==> src/rtl/blend_pkg.sv <==
// Shared definitions for the alpha-blend multiplier scheduler: FSM state
// encoding, blend constants and the rounding/saturation helper.
package blend_pkg;

  typedef enum logic [2:0] {
    S_IDLE  = 3'd0,
    S_READ  = 3'd1,
    S_MUL_A = 3'd2,
    S_MUL_B = 3'd3,
    S_OUT   = 3'd4,
    S_DONE  = 3'd5
  } state_t;

  localparam logic [7:0]  ALPHA_MAX = 8'd255;
  localparam logic [16:0] RND_OFS   = 17'd128;

  // Round the 17-bit weighted sum to an 8-bit pixel, saturating at 255.
  // The +128 is done one bit wider so that a worst-case overshoot from an
  // approximate multiplier (sum near 2^17) saturates instead of wrapping.
  function automatic logic [7:0] blend_round(input logic [16:0] sum17);
    logic [17:0] rnd;
    rnd = {1'b0, sum17} + {1'b0, RND_OFS};
    return (rnd[17:16] != 2'b00) ? ALPHA_MAX : rnd[15:8];
  endfunction

endpackage

==> src/rtl/blend_mult_sched.sv <==
// blend_mult_sched: walks a frame of pixel pairs through one shared external
// 8x8 multiplier, producing out = round((a*alpha + b*(255-alpha)) / 256).
// Four cycles per pixel: READ, MUL_A, MUL_B, OUT (OUT stalls on out_ready).
//
// Ports:
//   clk, rst_n          clock, asynchronous active-low reset
//   start, abort, alpha frame control; alpha sampled on an accepted start
//   busy, done          frame status; done is a one-cycle pulse
//   rd_en, rd_addr      pixel memory read; rd_pix_a/rd_pix_b valid next cycle
//   mul_a, mul_b, mul_r external multiplier (mul_r combinational)
//   out_valid/out_ready result handshake with out_pix, out_addr
module blend_mult_sched
  import blend_pkg::*;
#(
  parameter int ADDR_W  = 18,
  parameter int NUM_PIX = 262144
) (
  input  logic              clk,
  input  logic              rst_n,
  input  logic              start,
  input  logic              abort,
  input  logic [7:0]        alpha,
  output logic              busy,
  output logic              done,
  output logic              rd_en,
  output logic [ADDR_W-1:0] rd_addr,
  input  logic [7:0]        rd_pix_a,
  input  logic [7:0]        rd_pix_b,
  output logic [7:0]        mul_a,
  output logic [7:0]        mul_b,
  input  logic [15:0]       mul_r,
  output logic              out_valid,
  input  logic              out_ready,
  output logic [7:0]        out_pix,
  output logic [ADDR_W-1:0] out_addr
);

  localparam logic [ADDR_W-1:0] LAST_ADDR = ADDR_W'(NUM_PIX - 1);

  state_t            state_q, state_d;
  logic [ADDR_W-1:0] addr_q;
  logic [7:0]        alpha_q;
  logic [7:0]        pix_b_q;
  logic [15:0]       p1_q;
  logic [16:0]       sum_q;
  logic              last;
  logic              accept_start;

  assign last         = (addr_q == LAST_ADDR);
  assign accept_start = (state_q == S_IDLE) && start && !abort;

  always_comb begin
    state_d   = state_q;
    busy      = 1'b0;
    done      = 1'b0;
    rd_en     = 1'b0;
    rd_addr   = '0;
    mul_a     = '0;
    mul_b     = '0;
    out_valid = 1'b0;
    out_pix   = '0;
    out_addr  = '0;
    case (state_q)
      S_IDLE: if (accept_start) state_d = S_READ;
      S_READ: begin
        busy    = 1'b1;
        rd_en   = 1'b1;
        rd_addr = addr_q;
        state_d = S_MUL_A;
      end
      S_MUL_A: begin
        busy    = 1'b1;
        mul_a   = rd_pix_a;
        mul_b   = alpha_q;
        state_d = S_MUL_B;
      end
      S_MUL_B: begin
        busy    = 1'b1;
        mul_a   = pix_b_q;
        mul_b   = ALPHA_MAX - alpha_q;
        state_d = S_OUT;
      end
      S_OUT: begin
        busy      = 1'b1;
        out_valid = 1'b1;
        out_addr  = addr_q;
        out_pix   = blend_round(sum_q);
        if (out_ready) state_d = last ? S_DONE : S_READ;
      end
      S_DONE: begin
        done    = 1'b1;
        state_d = S_IDLE;
      end
      default: state_d = S_IDLE;
    endcase
    // abort wins over everything, including the OUT handshake
    if (abort && state_q != S_IDLE) state_d = S_IDLE;
  end

  always_ff @(posedge clk or negedge rst_n) begin
    if (!rst_n) begin
      state_q <= S_IDLE;
      addr_q  <= '0;
      alpha_q <= '0;
      pix_b_q <= '0;
      p1_q    <= '0;
      sum_q   <= '0;
    end else begin
      state_q <= state_d;
      if (accept_start) begin
        alpha_q <= alpha;
        addr_q  <= '0;
      end
      if (state_q == S_MUL_A) begin
        pix_b_q <= rd_pix_b;
        p1_q    <= mul_r;
      end
      if (state_q == S_MUL_B) sum_q <= {1'b0, p1_q} + {1'b0, mul_r};
      // counter stops at the last pixel; an aborted pixel is not advanced past
      if (state_q == S_OUT && out_ready && !abort && !last) addr_q <= addr_q + 1'b1;
    end
  end

endmodule
==> config.mk <==
export PLATFORM = ihp-sg13g2
export DESIGN_NAME = blend_mult_sched
export DESIGN_NICKNAME = d
export VERILOG_FILES = /design/src/rtl/blend_pkg.sv /design/src/rtl/blend_mult_sched.sv
export SDC_FILE = /design/constraint.sdc
export NUM_CORES = 1
export LEC_CHECK = 0
export ABC_AREA = 0
export BUFFER_PORTS_ARGS = -buffer_cell sg13g2_buf_2
export CAP_MARGIN = 20
export CELL_PAD_IN_SITES_DETAIL_PLACEMENT = 1
export CELL_PAD_IN_SITES_GLOBAL_PLACEMENT = 1
export CORE_MARGIN = 20
export CORE_UTILIZATION = 30
export CTS_CLUSTER_SIZE = 4
export DETAILED_ROUTE_END_ITERATION = 8
export PLACE_DENSITY = 0.7
export SKIP_CTS_REPAIR_TIMING = 1
export SYNTH_ARGS = -nofsm -noshare
export SYNTH_HDL_FRONTEND = slang
export SYNTH_SLANG_ARGS = --single-unit
==> constraint.sdc <==
create_clock -name clk -period 1.65 [get_ports clk]
set_input_delay 0.33 -clock clk [delete_from_list [all_inputs] [get_ports clk]]
set_output_delay 0.33 -clock clk [all_outputs]
set_load 0.01 [all_outputs]
== Yosys cells after proc, flatten, opt, wreduce, memory -nomap -nowiden ==
Cells that the tools add are included.
Cells by class
  equal/unequal tests: 8
  muxes and demuxes: 17
  $add $sub $neg: 4
  reduce and logical (&&, ||, !) cells: 14
Operators by type and width (number)
  18-bit 2-to-1 mux: 4
  8-bit case mux with 2 select lines: 2
  17-bit by 8-bit adder with 18-bit output (second input constant): 1
  18-bit by 1-bit adder with 18-bit output (second input constant): 1
  18-bit == test (second input constant): 1
  16-bit by 16-bit adder with 17-bit output: 1
  8-bit 2-to-1 mux: 2
  3-bit case mux with 5 select lines: 1
  3-bit 2-to-1 mux: 4
  8-bit subtractor (first input constant): 1
  3-bit by 2-bit == test with 1-bit output (second input constant): 2
  3-bit == test (second input constant): 2
  1-bit logical AND: 6
  1-bit 2-to-1 mux: 4
  2-bit nonzero test: 2
  4-bit OR reduction: 1
  3-bit by 1-bit == test with 1-bit output (second input constant): 1
  3-bit zero test: 1
  3-bit by 2-bit != test with 1-bit output (second input constant): 1
  3-bit != test (second input constant): 1
  3-bit nonzero test: 1
  1-bit zero test: 2
  2-bit AND reduction: 1
Storage, ports and cells
  output and inout bits: 64
  input bits: 45
  bits in registers: 70
  word-level logic and storage cells: 49

== Longest topological paths before layout ==
Gate-level depths: netlist (run 1).
  word-level depth: 6
  mapped depth: 13
  depth with buffers taken out: 9

== Worst setup path after synthesis (run 1) ==
No wires, ideal clock.
  path kind: register to register
  start point: register addr_q[0]
  end point: register addr_q[13]
  path buffers: 4
  data arrival time: 1555 ps
  setup slack: -33 ps
  cell stages (with the launch flop): 13
  setup time: 128 ps
  period minus slack after synthesis: 1683 ps
  path through: dfrbpq_1 -> buf_8 -> and4_2 -> nand4_1 -> nor4_2 -> nand4_1 -> nand2b_2 -> buf_8 -> and2_2 -> buf_8 -> buf_16 -> o21ai_1 -> o21ai_1
On the way
  cells in the longest elaborated chain, start to end: 4
  elaborated cells on any way between the ends: 6
  those cells by class: 1 x add/sub; 1 x eq/ne; 1 x mux; 3 x reduce/logical
RTL lines
  start: declaration: line blend_mult_sched.sv:41  | logic [ADDR_W-1:0] addr_q;
  start signal: assignment: line blend_mult_sched.sv:120  | if (state_q == S_OUT && out_ready && !abort && !last) addr_q <= addr_q + 1'b1;
  parallel branches: the longest is 4 deep, another holds 18-bit by 1-bit adder with 18-bit output
Several ways; the timed one is not identified.
A chain may end at the register's enable or synchronous reset.

== Worst setup path after layout (run 1) ==
  start point: register sum_q[7]
  end point: output port out_pix[1]
On the way
  cells in the longest elaborated chain, start to end: 4
RTL lines
  start: declaration: line blend_mult_sched.sv:45  | logic [16:0] sum_q;
  start signal: assignment: line blend_mult_sched.sv:118  | if (state_q == S_MUL_B) sum_q <= {1'b0, p1_q} + {1'b0, mul_r};
  17-bit by 8-bit adder with 18-bit output (*): line blend_pkg.sv:22  | rnd = {1'b0, sum17} + {1'b0, RND_OFS};
  2-bit nonzero test: line blend_pkg.sv:23  | return (rnd[17:16] != 2'b00) ? ALPHA_MAX : rnd[15:8];
  8-bit 2-to-1 mux (*): line blend_pkg.sv:23
  8-bit 2-to-1 mux (*): line blend_mult_sched.sv:63  | case (state_q)
  end: declaration: line blend_mult_sched.sv:34  | output logic [7:0] out_pix,
Every way passes the cells marked *; elsewhere a longest branch is shown, timed or not.

==> results of run 1 <==
through the flow:
stage	setup WS [ns]	area, um2
after detailed placement	-0.153	8500
after floorplan	0.0111	7310
final	-0.0122	9560
after global routing	-0.142	9560
after CTS	-0.258	9250
after global placement	-0.0610	8500
logic make-up after synthesis:
kind of cell,Yosys count
buf+inv,54
xor+xnor,32
flops,63
simple gates,207
compound gates,98
mux,28
sequential cells by signal, summed over array words and instances, names as in the netlist:
register / flops
p1_q: 16
sum_q: 10
addr_q: 18
state_q: 3
alpha_q: 8
pix_b_q: 8
power breakdown:
group	switching [W]	internal [W]	total, W
registers	0.000254	0.00272	0.00298
logic	0.000787	0.000751	0.00154
clock network	0.000562	0.00145	0.00201
total	0.00160	0.00493	0.00653
layer usage:
layer | part of all wire | GRT usage | wire [um]
Metal2 | 0.59 | 0.167 | 10800
Metal3 | 0.40 | 0.0931 | 7390
Metal4 | 0.0069 | 0 | 126
Metal5 | 0 | 0 | 0
worst max path at each step:
stage	start	endpoint	slack [ns]	cells after the start
final	sum_q[7]	out_pix[1]	-0.01	7
after global routing	sum_q[7]	out_pix[4]	-0.14	7
after CTS	state_q[0]	rd_addr[10]	-0.26	5
after detailed placement	mul_r[3]	sum_q[11]	-0.15	11
after global placement	mul_r[3]	sum_q[11]	-0.06	12
after floorplan	addr_q[0]	addr_q[13]	0.01	12
final cells by class:
type | count | area [um2] | area share
Multi-Input combinational cell | 365 | 3860 | 0.404
Sequential cell | 63 | 3100 | 0.324
Timing Repair Buffer | 204 | 1750 | 0.183
Clock buffer | 17 | 749 | 0.0784
Inverter | 16 | 92.5 | 0.00968
Clock inverter | 1 | 5.44 | 0.000569
synthesized netlist by cell type (4+ instances only):
master    number
dfrbpq_1      63
nand2_1       54
o21ai_1       48
and2_1        41
nor2_1        39
a21oi_1       32
mux2_1        28
buf_1         27
xnor2_1       27
nand3_1       23
inv_1         16
a21o_1         9
nand4_1        9
a22oi_1        8
nor3_1         8
and3_1         5
buf_2          5
buf_8          5
nor4_1         5
or2_1          5
xor2_1         5
nand3b_1       4
cell usage in the layout (no fill, tap or decap), types with 2 or more instances in the layout:
| master | instances |
|---|---|
| a22oi_1 | 8 |
| buf_8 | 3 |
| a21o_1 | 9 |
| nand2_2 | 4 |
| or2_1 | 5 |
| buf_16 | 16 |
| a21oi_2 | 10 |
| dfrbpq_1 | 55 |
| nand2b_1 | 2 |
| nor2_1 | 37 |
| nor4_1 | 4 |
| and3_1 | 4 |
| inv_1 | 14 |
| nand3_1 | 23 |
| and2_1 | 41 |
| a21oi_1 | 22 |
| mux2_1 | 28 |
| nor3_2 | 5 |
| nor4_2 | 3 |
| dfrbpq_2 | 8 |
| xor2_1 | 5 |
| o21ai_1 | 48 |
| nand2_1 | 51 |
| inv_2 | 3 |
| nor2_2 | 4 |
| nand3b_1 | 4 |
| xnor2_1 | 27 |
| nand4_1 | 9 |
| buf_1 | 72 |
| nor3_1 | 3 |
| buf_2 | 129 |
==> impl_results.md, run 1 <==
- Core area: 23500 um2
- Simple-Gate Fraction of Synth Area: 0.249
- Final wirelength: 18.3 mm
- CP bufs+invs: 1
- Critical-path top delay cell: dfrbpq_2
- Peak VDD IR: 0.00915 V
- Proportion of synthesized area in mux cells: 0.0695
- Clk Tree Root Cell: buf_8
- Tcrit/Tclk final: 1.01
- Final WS setup: -0.0122 ns
- Reg2Reg Setup Slack: 0.05 ns
- Synthesis Warnings: 1
- Cell Area, Synth: 7310 um2
- Largest net degree at the start of global routing: 17
- Antenna Cells: 0
- Library cells used by synthesis: 34
- Clock buffer depth: 2
- DR iter-0 viols: 147
- Initial Utilization: 0.311
- Top post-synthesis cells by area: dfrbpq_1, mux2_1, o21ai_1, nand2_1, xnor2_1
- Area fraction in compound gates after synthesis: 0.129
- Critical Path Start Type: register
- CTS tree: done
- Initial antenna violation count: 0
- Die Area: 38500 um2
- Final HPWL DP: 14.5 mm
- Relative slew slack: 0.880
- Critical path capture point type: output port
- Worst Path Arrival: 1.33 ns
- Share of layout cells above drive strength 1: 0.287
- Worst-margin pin slew: 0.302 ns
- MaxCap Viol Count: 0
- WL per Instance: 27.5 um
- Crit path cell chain: nand3_1 > nor3_2 > and3_2 > nand3_1 > nor2b_2 > a21oi_2 > buf_2
- Routed Antenna Nets: 0
- Power Total: 0.00653 W
- Failing checks: fanout limit, setup timing
- Layout Nets: 712
- H-tree depth: 4
- Finished Layout Cells: 666
- Pwr/cell area: 683 nW/um2
- Max-fanout violation count: 1
- First-pass GRT wire length: 27.6 mm
- CP peak stage delay: 0.20 ns
- Sequential-to-total area share from yosys stat: 0.422
- Worst hold path endpoint: state_q[2]
- Final TNS setup: -0.0281 ns
- Ports: 109
- Rows: 40
- Routability congestion estimate: 0.535
- TritonRoute pass-1 iters: 4
- Worst skew pair latency: 0.30 ns
- Worst hold path class: in -> reg
- Port Buf Inserts: 108
- CP dominant cell by count: nand3_1
- Synth area leader: dfrbpq_1
- Hold Path Origin: abort
- Clock Skews: 0.00335 ns
- Largest family of logic cells by synthesized area: simple AND/OR/NAND/NOR gates
- Reg2reg path depth: 12
- Share of the synthesized area in the top cell type: 0.422
- Total GRT Usage: 0.0628
- Worst path required time: 1.32 ns
- Placed cell count: 631
- Post-route DRC: 0
- Fin. Hold Viols: 0
- FF-to-FF Start: p1_q[5]
- Pins Over Slew Limit: 0
- WHS Path Cells: 2
- Critical path's top delay family: simple AND/OR/NAND/NOR gates
- Post-Syn Instances: 482
- Flops & latches, synth: 63
- Lkg Pwr: 870 nW
- Syn nets: 527
- Status: finished, violations left
- Vias: 3876
- Fillers: 1709
- Die Height: 196 um
- Post-Syn Area per Cell: 15.2 um2
- Register clock-pin slew on the reported worst setup and hold paths: 0.03 ns
- Final Critical Period: 1.66 ns
- # Taps: 0
- End of the worst register-to-register path: sum_q[11]
- Synth Flop Type: dfrbpq_1
- Grt ovf: 0
- Fmax achieved: 0.602 GHz
- Final Util: 0.407
- Area growth, synth to finish: 30.7%
- CTS buffer count: 17
- Clock sinks: 63
- Vias in the first global route: 4028
- RSZ-0062 raised after global routing: yes
- Via density: 5.82
- Die Wd: 196 um
- # setup viols final: 4
- XOR/XNOR Fraction of Synth Area: 0.0635
- WHS: 0.178 ns
- Peak fanout along the critical path: 7
- Critical path class: reg -> out
Power figures use the tool's default switching activity.
==> inputs of run 2 (changes only) <==
- CORE_ASPECT_RATIO: default -> 0.5
- SETUP_SLACK_MARGIN: default -> 0.02
==> impl_results.md, run 2 (same netlist as run 1, synthesis figures left out) <==
- Status: finished, violations left
- Failing checks: fanout limit, setup timing
- Final HPWL DP: 13.9 mm (-4.1%)
- Sw power: 0.00160 W (-0.37%)
- Clock buffer depth: 2 (unchanged)
- Vias in the first global route: 4115 (+2.2%)
- Register clock-pin slew on the reported worst setup and hold paths: 0.03 ns (about the same)
- Lkg Pwr: 853 nW (-2.0%)
- Critical path class: reg -> out
- Worst-margin pin slew: 0.269 ns (-0.0330 ns)
- Metal4 WL post-DR: 242 um (+92%)
- Metal2 WL: 10.9 mm (+1.4%)
- Largest Register: addr_q
- DR WL Metal3: 6.95 mm (-5.9%)
- Fillers: 1670 (-2.3%)
- Initial Utilization: 0.314 (+0.00261)
- Biggest regs: addr_q (18), p1_q (16), sum_q (10)
- # Taps: 0 (unchanged)
- Final WS setup: -0.0336 ns (-0.0214 ns)
- Rows: 28 (-30%)
- Fmax achieved: 0.594 GHz (-1.3%)
- Layout Nets: 724 (+1.7%)
- Crit path cell chain: nand3_1 > nor3_2 > and3_2 > nand3_1 > nor2b_2 > a21oi_2 > buf_2
- Total GRT Usage: 0.0588 (-0.00401)
- H-tree depth: 4 (unchanged)
- Final TNS setup: -0.170 ns (-0.142 ns)
- CP dominant cell by count: nand3_1
- CP peak stage delay: 0.20 ns (about the same)
- Area growth, synth to finish: 32.7%
- Pwr/cell area: 669 nW/um2 (-2.0%)
- Initial antenna violation count: 0 (unchanged)
- Antenna Cells: 0 (unchanged)
- Finished Layout Cells: 678 (+1.8%)
- Routed Antenna Nets: 0 (unchanged)
- CTS buffer count: 17 (unchanged)
- Worst hold path class: in -> reg
- Clk network pwr share: 0.311 (+0.003)
- Routability congestion estimate: 0.502 (-6.2%)
- Die Area: 39200 um2 (+2.0%)
- DR iter-0 viols: 124 (-16%)
- Port Buf Inserts: 108 (unchanged)
- Peak VDD IR: 0.0181 V (+98%)
- # setup viols final: 8 (+4)
- Clock sinks: 63 (unchanged)
- Final wirelength: 18.1 mm (-0.88%)
- Placed cell count: 627 (-0.63%)
- RSZ-0062 raised after global routing: yes
- Flip-flop count of the largest register after layout: 18 (unchanged)
- Worst path required time: 1.32 ns (about the same)
- Critical path's top delay family: simple AND/OR/NAND/NOR gates
- Max layer used: Metal4
- Ports: 109 (unchanged)
- Final Util: 0.416 (+0.00956)
- Final Critical Period: 1.68 ns (+0.0214 ns)
- WHS: 0.174 ns (-0.00450 ns)
- Critical Path Start Type: register
- Worst Path Arrival: 1.35 ns (+0.02 ns)
- Max-fanout violation count: 1 (unchanged)
- MaxCap Viol Count: 0 (unchanged)
- Die Wd: 261 um (+33%)
- Most frequent cells in the layout: buf_2, buf_1, dfrbpq_1
- WL per Instance: 26.7 um (-2.6%)
- Pins Over Slew Limit: 0 (unchanged)
- Worst skew pair latency: 0.29 ns (about the same)
- CTS tree: done
- CP bufs+invs: 1 (unchanged)
- Die Height: 150 um (-23%)
- Critical-path top delay cell: dfrbpq_2
- Fin. Hold Viols: 0 (unchanged)
- Worst slack, placed: -0.101 ns (+0.0520 ns)
- Clock Skews: 0.00464 ns (+0.00129 ns)
- Largest net degree at the start of global routing: 17 (unchanged)
- Vias: 3896 (+0.52%)
- Combinational Power Share: 0.230 (-0.006)
- Via density: 5.75 (-1.3%)
- Internal power: 0.00489 W (-0.64%)
- TritonRoute pass-1 iters: 4 (unchanged)
- Post-route DRC: 0 (unchanged)
- Tcrit/Tclk final: 1.02 (+0.0130)
- Share of layout cells above drive strength 1: 0.288 (+0.000824)
- Clk Tree Root Cell: buf_8
- Most common library cell in the layout ignoring fill and taps: buf_2
- Peak fanout along the critical path: 7 (unchanged)
- Sequential share of power: 0.458 (+0.002)
- Relative slew slack: 0.893 (+0.0132)
- Grt ovf: 0 (unchanged)
- Sw frac: 0.246 (+0.000516)
- Critical path capture point type: output port
- Core area: 23300 um2 (-0.83%)
- First-pass GRT wire length: 26.9 mm (-2.3%)
[run 2: routing by layer]
metal	vias up	track usage
Metal2	1787	0.158
Metal3	36	0.0865
Metal5	-	0
Metal1	2073	-
Metal4	0	0
[run 2: area by class of cell]
type                            instances  area (um2)  area share
Inverter                               16        88.9     0.00916
Clock buffer                           17         749      0.0772
Clock inverter                          1        5.44    0.000561
Sequential cell                        63        3100       0.319
Multi-Input combinational cell        365        3860       0.397
Timing Repair Buffer                  216        1910       0.196
[run 2: path summary, 6_finish.rpt]
path | from | end | slack, ns | cells past startpoint
min in group asynchronous | rst_n | alpha_q[6] | 0.29 | 1
hold reg to reg | sum_q[10] | sum_q[10] | 0.30 | 2
setup / recovery | sum_q[7] | out_pix[1] | -0.03 | 7
setup reg to reg | addr_q[0] | addr_q[16] | -0.01 | 12
max in group asynchronous | rst_n | sum_q[14] | 0.88 | 3
hold / removal | abort | state_q[2] | 0.17 | 2
[run 2: per-stage QoR]
step | area [um2] | total power (W)
2_1_floorplan | 7310 | 0.00388
3_3_place_gp | 8450 | 0.00429
3_5_place_dp | 8450 | 0.00437
4_1_cts | 9210 | 0.00643
5_1_grt | 9710 | 0.00679
6_report | 9710 | 0.00649
[run 2: worst reg2reg max path, stage delays in order (launching register included)]
cell and delay [ns]:
dfrbpq_1 0.18, and4_2 0.19, nand4_1 0.11, buf_2 0.12, buf_4 0.08, nor2_2 0.07, and3_2 0.17, nand2_2 0.09
nor2_2 0.08, nand3_1 0.11, buf_4 0.11, xnor2_1 0.09, o21ai_1 0.11
[run 2: power groups by stage]
stage                     Clock [W]  Combinational (W)  Sequential, W
after floorplan                   0           0.000990        0.00289
after global placement            0            0.00133        0.00297
after detailed placement          0            0.00139        0.00298
after CTS                   0.00207            0.00140        0.00297
after global routing        0.00212            0.00165        0.00302
final                       0.00202            0.00149        0.00298
==> inputs of run 3 (changes only) <==
- REMOVE_ABC_BUFFERS: default -> 1
==> impl_results.md, run 3 (same netlist as run 1, synthesis figures left out) <==
- Placed cell areas: 8470 um2 (+0.21%)
- # Taps: 0 (unchanged)
- Area growth, synth to finish: 29.9%
- Core area: 23300 um2 (unchanged)
- Register clock-pin slew on the reported worst setup and hold paths: 0.03 ns (about the same)
- Worst skew pair latency: 0.29 ns (about the same)
- CP bufs+invs: 1 (unchanged)
- CTS tree: done
- Pwr/cell area: 677 nW/um2 (+1.2%)
- Clock buffer depth: 2 (unchanged)
- Power Total: 0.00643 W (-0.90%)
- Final Util: 0.408 (-0.00864)
- RSZ-0062 raised after global routing: yes
- Finished layout cell area: 9500 um2 (-2.1%)
- Status: finished, violations left
- Failing checks: fanout limit, setup timing
- Initial antenna violation count: 0 (unchanged)
- Clk Tree Root Cell: buf_8
- Peak fanout along the critical path: 7 (unchanged)
- DR iter-0 viols: 155 (+25%)
- Port Buf Inserts: 108 (unchanged)
- Metal4 WL post-DR: 396 um (+64%)
- Final HPWL DP: 14.0 mm (+1.0%)
- Placed cell count: 623 (-0.64%)
- Max-fanout violation count: 1 (unchanged)
- WP depth: 7 (unchanged)
- CTS buffer count: 17 (unchanged)
- Grt ovf: 0 (unchanged)
- Die Area: 39200 um2 (unchanged)
- Vias: 3830 (-1.7%)
- Die Wd: 261 um (unchanged)
- WL per Instance: 27.3 um (+2.2%)
- Fin. Hold Viols: 0 (unchanged)
- Worst hold path class: in -> reg
- MaxCap Viol Count: 0 (unchanged)
- Finished Layout Cells: 658 (-2.9%)
- Final wirelength: 18.0 mm (-0.82%)
- Vias in the first global route: 4024 (-2.2%)
- Via density: 5.82 (+1.3%)
- Post-route DRC: 0 (unchanged)
- Antenna Cells: 0 (unchanged)
- Routed Antenna Nets: 0 (unchanged)
- WHS Path Cells: 2 (unchanged)
- Fmax achieved: 0.595 GHz (+0.12%)
- TritonRoute pass-1 iters: 4 (unchanged)
- Ports: 109 (unchanged)
- H-tree depth: 4 (unchanged)
- Rows: 28 (unchanged)
- Worst-margin pin slew: 0.348 ns (+0.0793 ns)
- Worst Path Arrival: 1.35 ns (about the same)
- Most common library cell in the layout ignoring fill and taps: buf_2
- CP dominant cell by count: nand3_1
- Pins Over Slew Limit: 0 (unchanged)
- Initial Utilization: 0.314 (unchanged)
- Critical path capture point type: output port
- Routability congestion estimate: 0.461 (-8.2%)
- Largest Register: addr_q
- Lkg Pwr: 863 nW (+1.3%)
- Fillers: 1673 (+0.18%)
- Most frequent cells in the layout: buf_2, buf_1, dfrbpq_1
- Clock Skews: 0.00349 ns (-0.00114 ns)
- Clock sinks: 63 (unchanged)
- Tcrit/Tclk final: 1.02 (-0.00121)
- Metal2 WL: 11.2 mm (+2.3%)
- Layout Nets: 704 (-2.8%)
- Critical path's top delay family: simple AND/OR/NAND/NOR gates
- Final WS setup: -0.0316 ns (+0.00200 ns)
- Critical-path top delay cell: dfrbpq_2
- Biggest regs: addr_q (18), p1_q (16), sum_q (10)
- Reg2reg path depth: 10 (-2)
- WHS: 0.193 ns (+0.0193 ns)
- Critical Path Start Type: register
- Critical path class: reg -> out
- Final Critical Period: 1.68 ns (-0.00200 ns)
- Peak VDD IR: 0.0102 V (-44%)
- Total GRT Usage: 0.0600 (+0.00119)
- DR WL Metal3: 6.40 mm (-8.0%)
- First-pass GRT wire length: 27.1 mm (+0.75%)
- # setup viols final: 7 (-1)
- Flip-flop count of the largest register after layout: 18 (unchanged)
- Worst path required time: 1.32 ns (about the same)
- Largest net degree at the start of global routing: 17 (unchanged)
- Share of layout cells above drive strength 1: 0.277 (-0.0110)
- Relative slew slack: 0.861 (-0.0316)
- CP peak stage delay: 0.19 ns (about the same)
- Crit path cell chain: nand3_1 > nor3_2 > and3_2 > nand3_1 > nor2b_2 > a21oi_2 > buf_2
- Die Height: 150 um (unchanged)
-- run 3: cell count changes in the layout (fill, tap and decap cells not counted), sizes merged --
cell and change:
buf -20
-- run 3: cell type report --
class | instances | area, um2 | share of cell area
multi-input combinational | 365 | 3840 | 0.404
sequential | 63 | 3100 | 0.326
timing repair buffer | 196 | 1720 | 0.181
clock buffer | 17 | 749 | 0.0788
inverter | 16 | 92.5 | 0.00974
clock inverter | 1 | 5.44 | 0.000573
-- run 3: worst reg2reg max path, stage by stage, from the launching register on --
cell	delay (ns)
dfrbpq_1	0.19
and4_2	0.20
nand4_1	0.12
buf_1	0.11
nor4_2	0.16
nand4_1	0.20
buf_1	0.13
nor2b_2	0.12
buf_2	0.12
nand3_1	0.06
o21ai_1	0.07
-- run 3: worst paths after layout --
kind | from | end | slack, ns
max reg2reg | addr_q[1] | addr_q[9] | 0.06
min reg2reg | sum_q[10] | sum_q[10] | 0.29
min | abort | state_q[2] | 0.19
max | sum_q[9] | out_pix[1] | -0.03
min in group asynchronous | rst_n | addr_q[15] | 0.25
max in group asynchronous | rst_n | alpha_q[3] | 0.92
-- run 3: stage by stage --
| stage | setup TNS [ns] | setup slack, ns |
|---|---|---|
| after floorplan | -13.86 | -0.366 |
| after global placement | -0.202 | -0.0568 |
| after detailed placement | -0.601 | -0.149 |
| after CTS | -2.30 | -0.180 |
| after global routing | -1.38 | -0.145 |
| final | -0.155 | -0.0316 |
-- run 3: routing by layer --
layer | part of all wire | vias to the layer above | GRT usage
Metal1 | - | 2039 | -
Metal4 | 0.022 | 0 | 0
Metal5 | 0 | - | 0
Metal3 | 0.36 | 32 | 0.0813
Metal2 | 0.62 | 1759 | 0.171
-- run 3: power breakdown --
part | total [W] | switching [W] | internal (W)
Clock | 0.00201 | 0.000556 | 0.00145
Combinational | 0.00145 | 0.000753 | 0.000701
Sequential | 0.00297 | 0.000250 | 0.00272
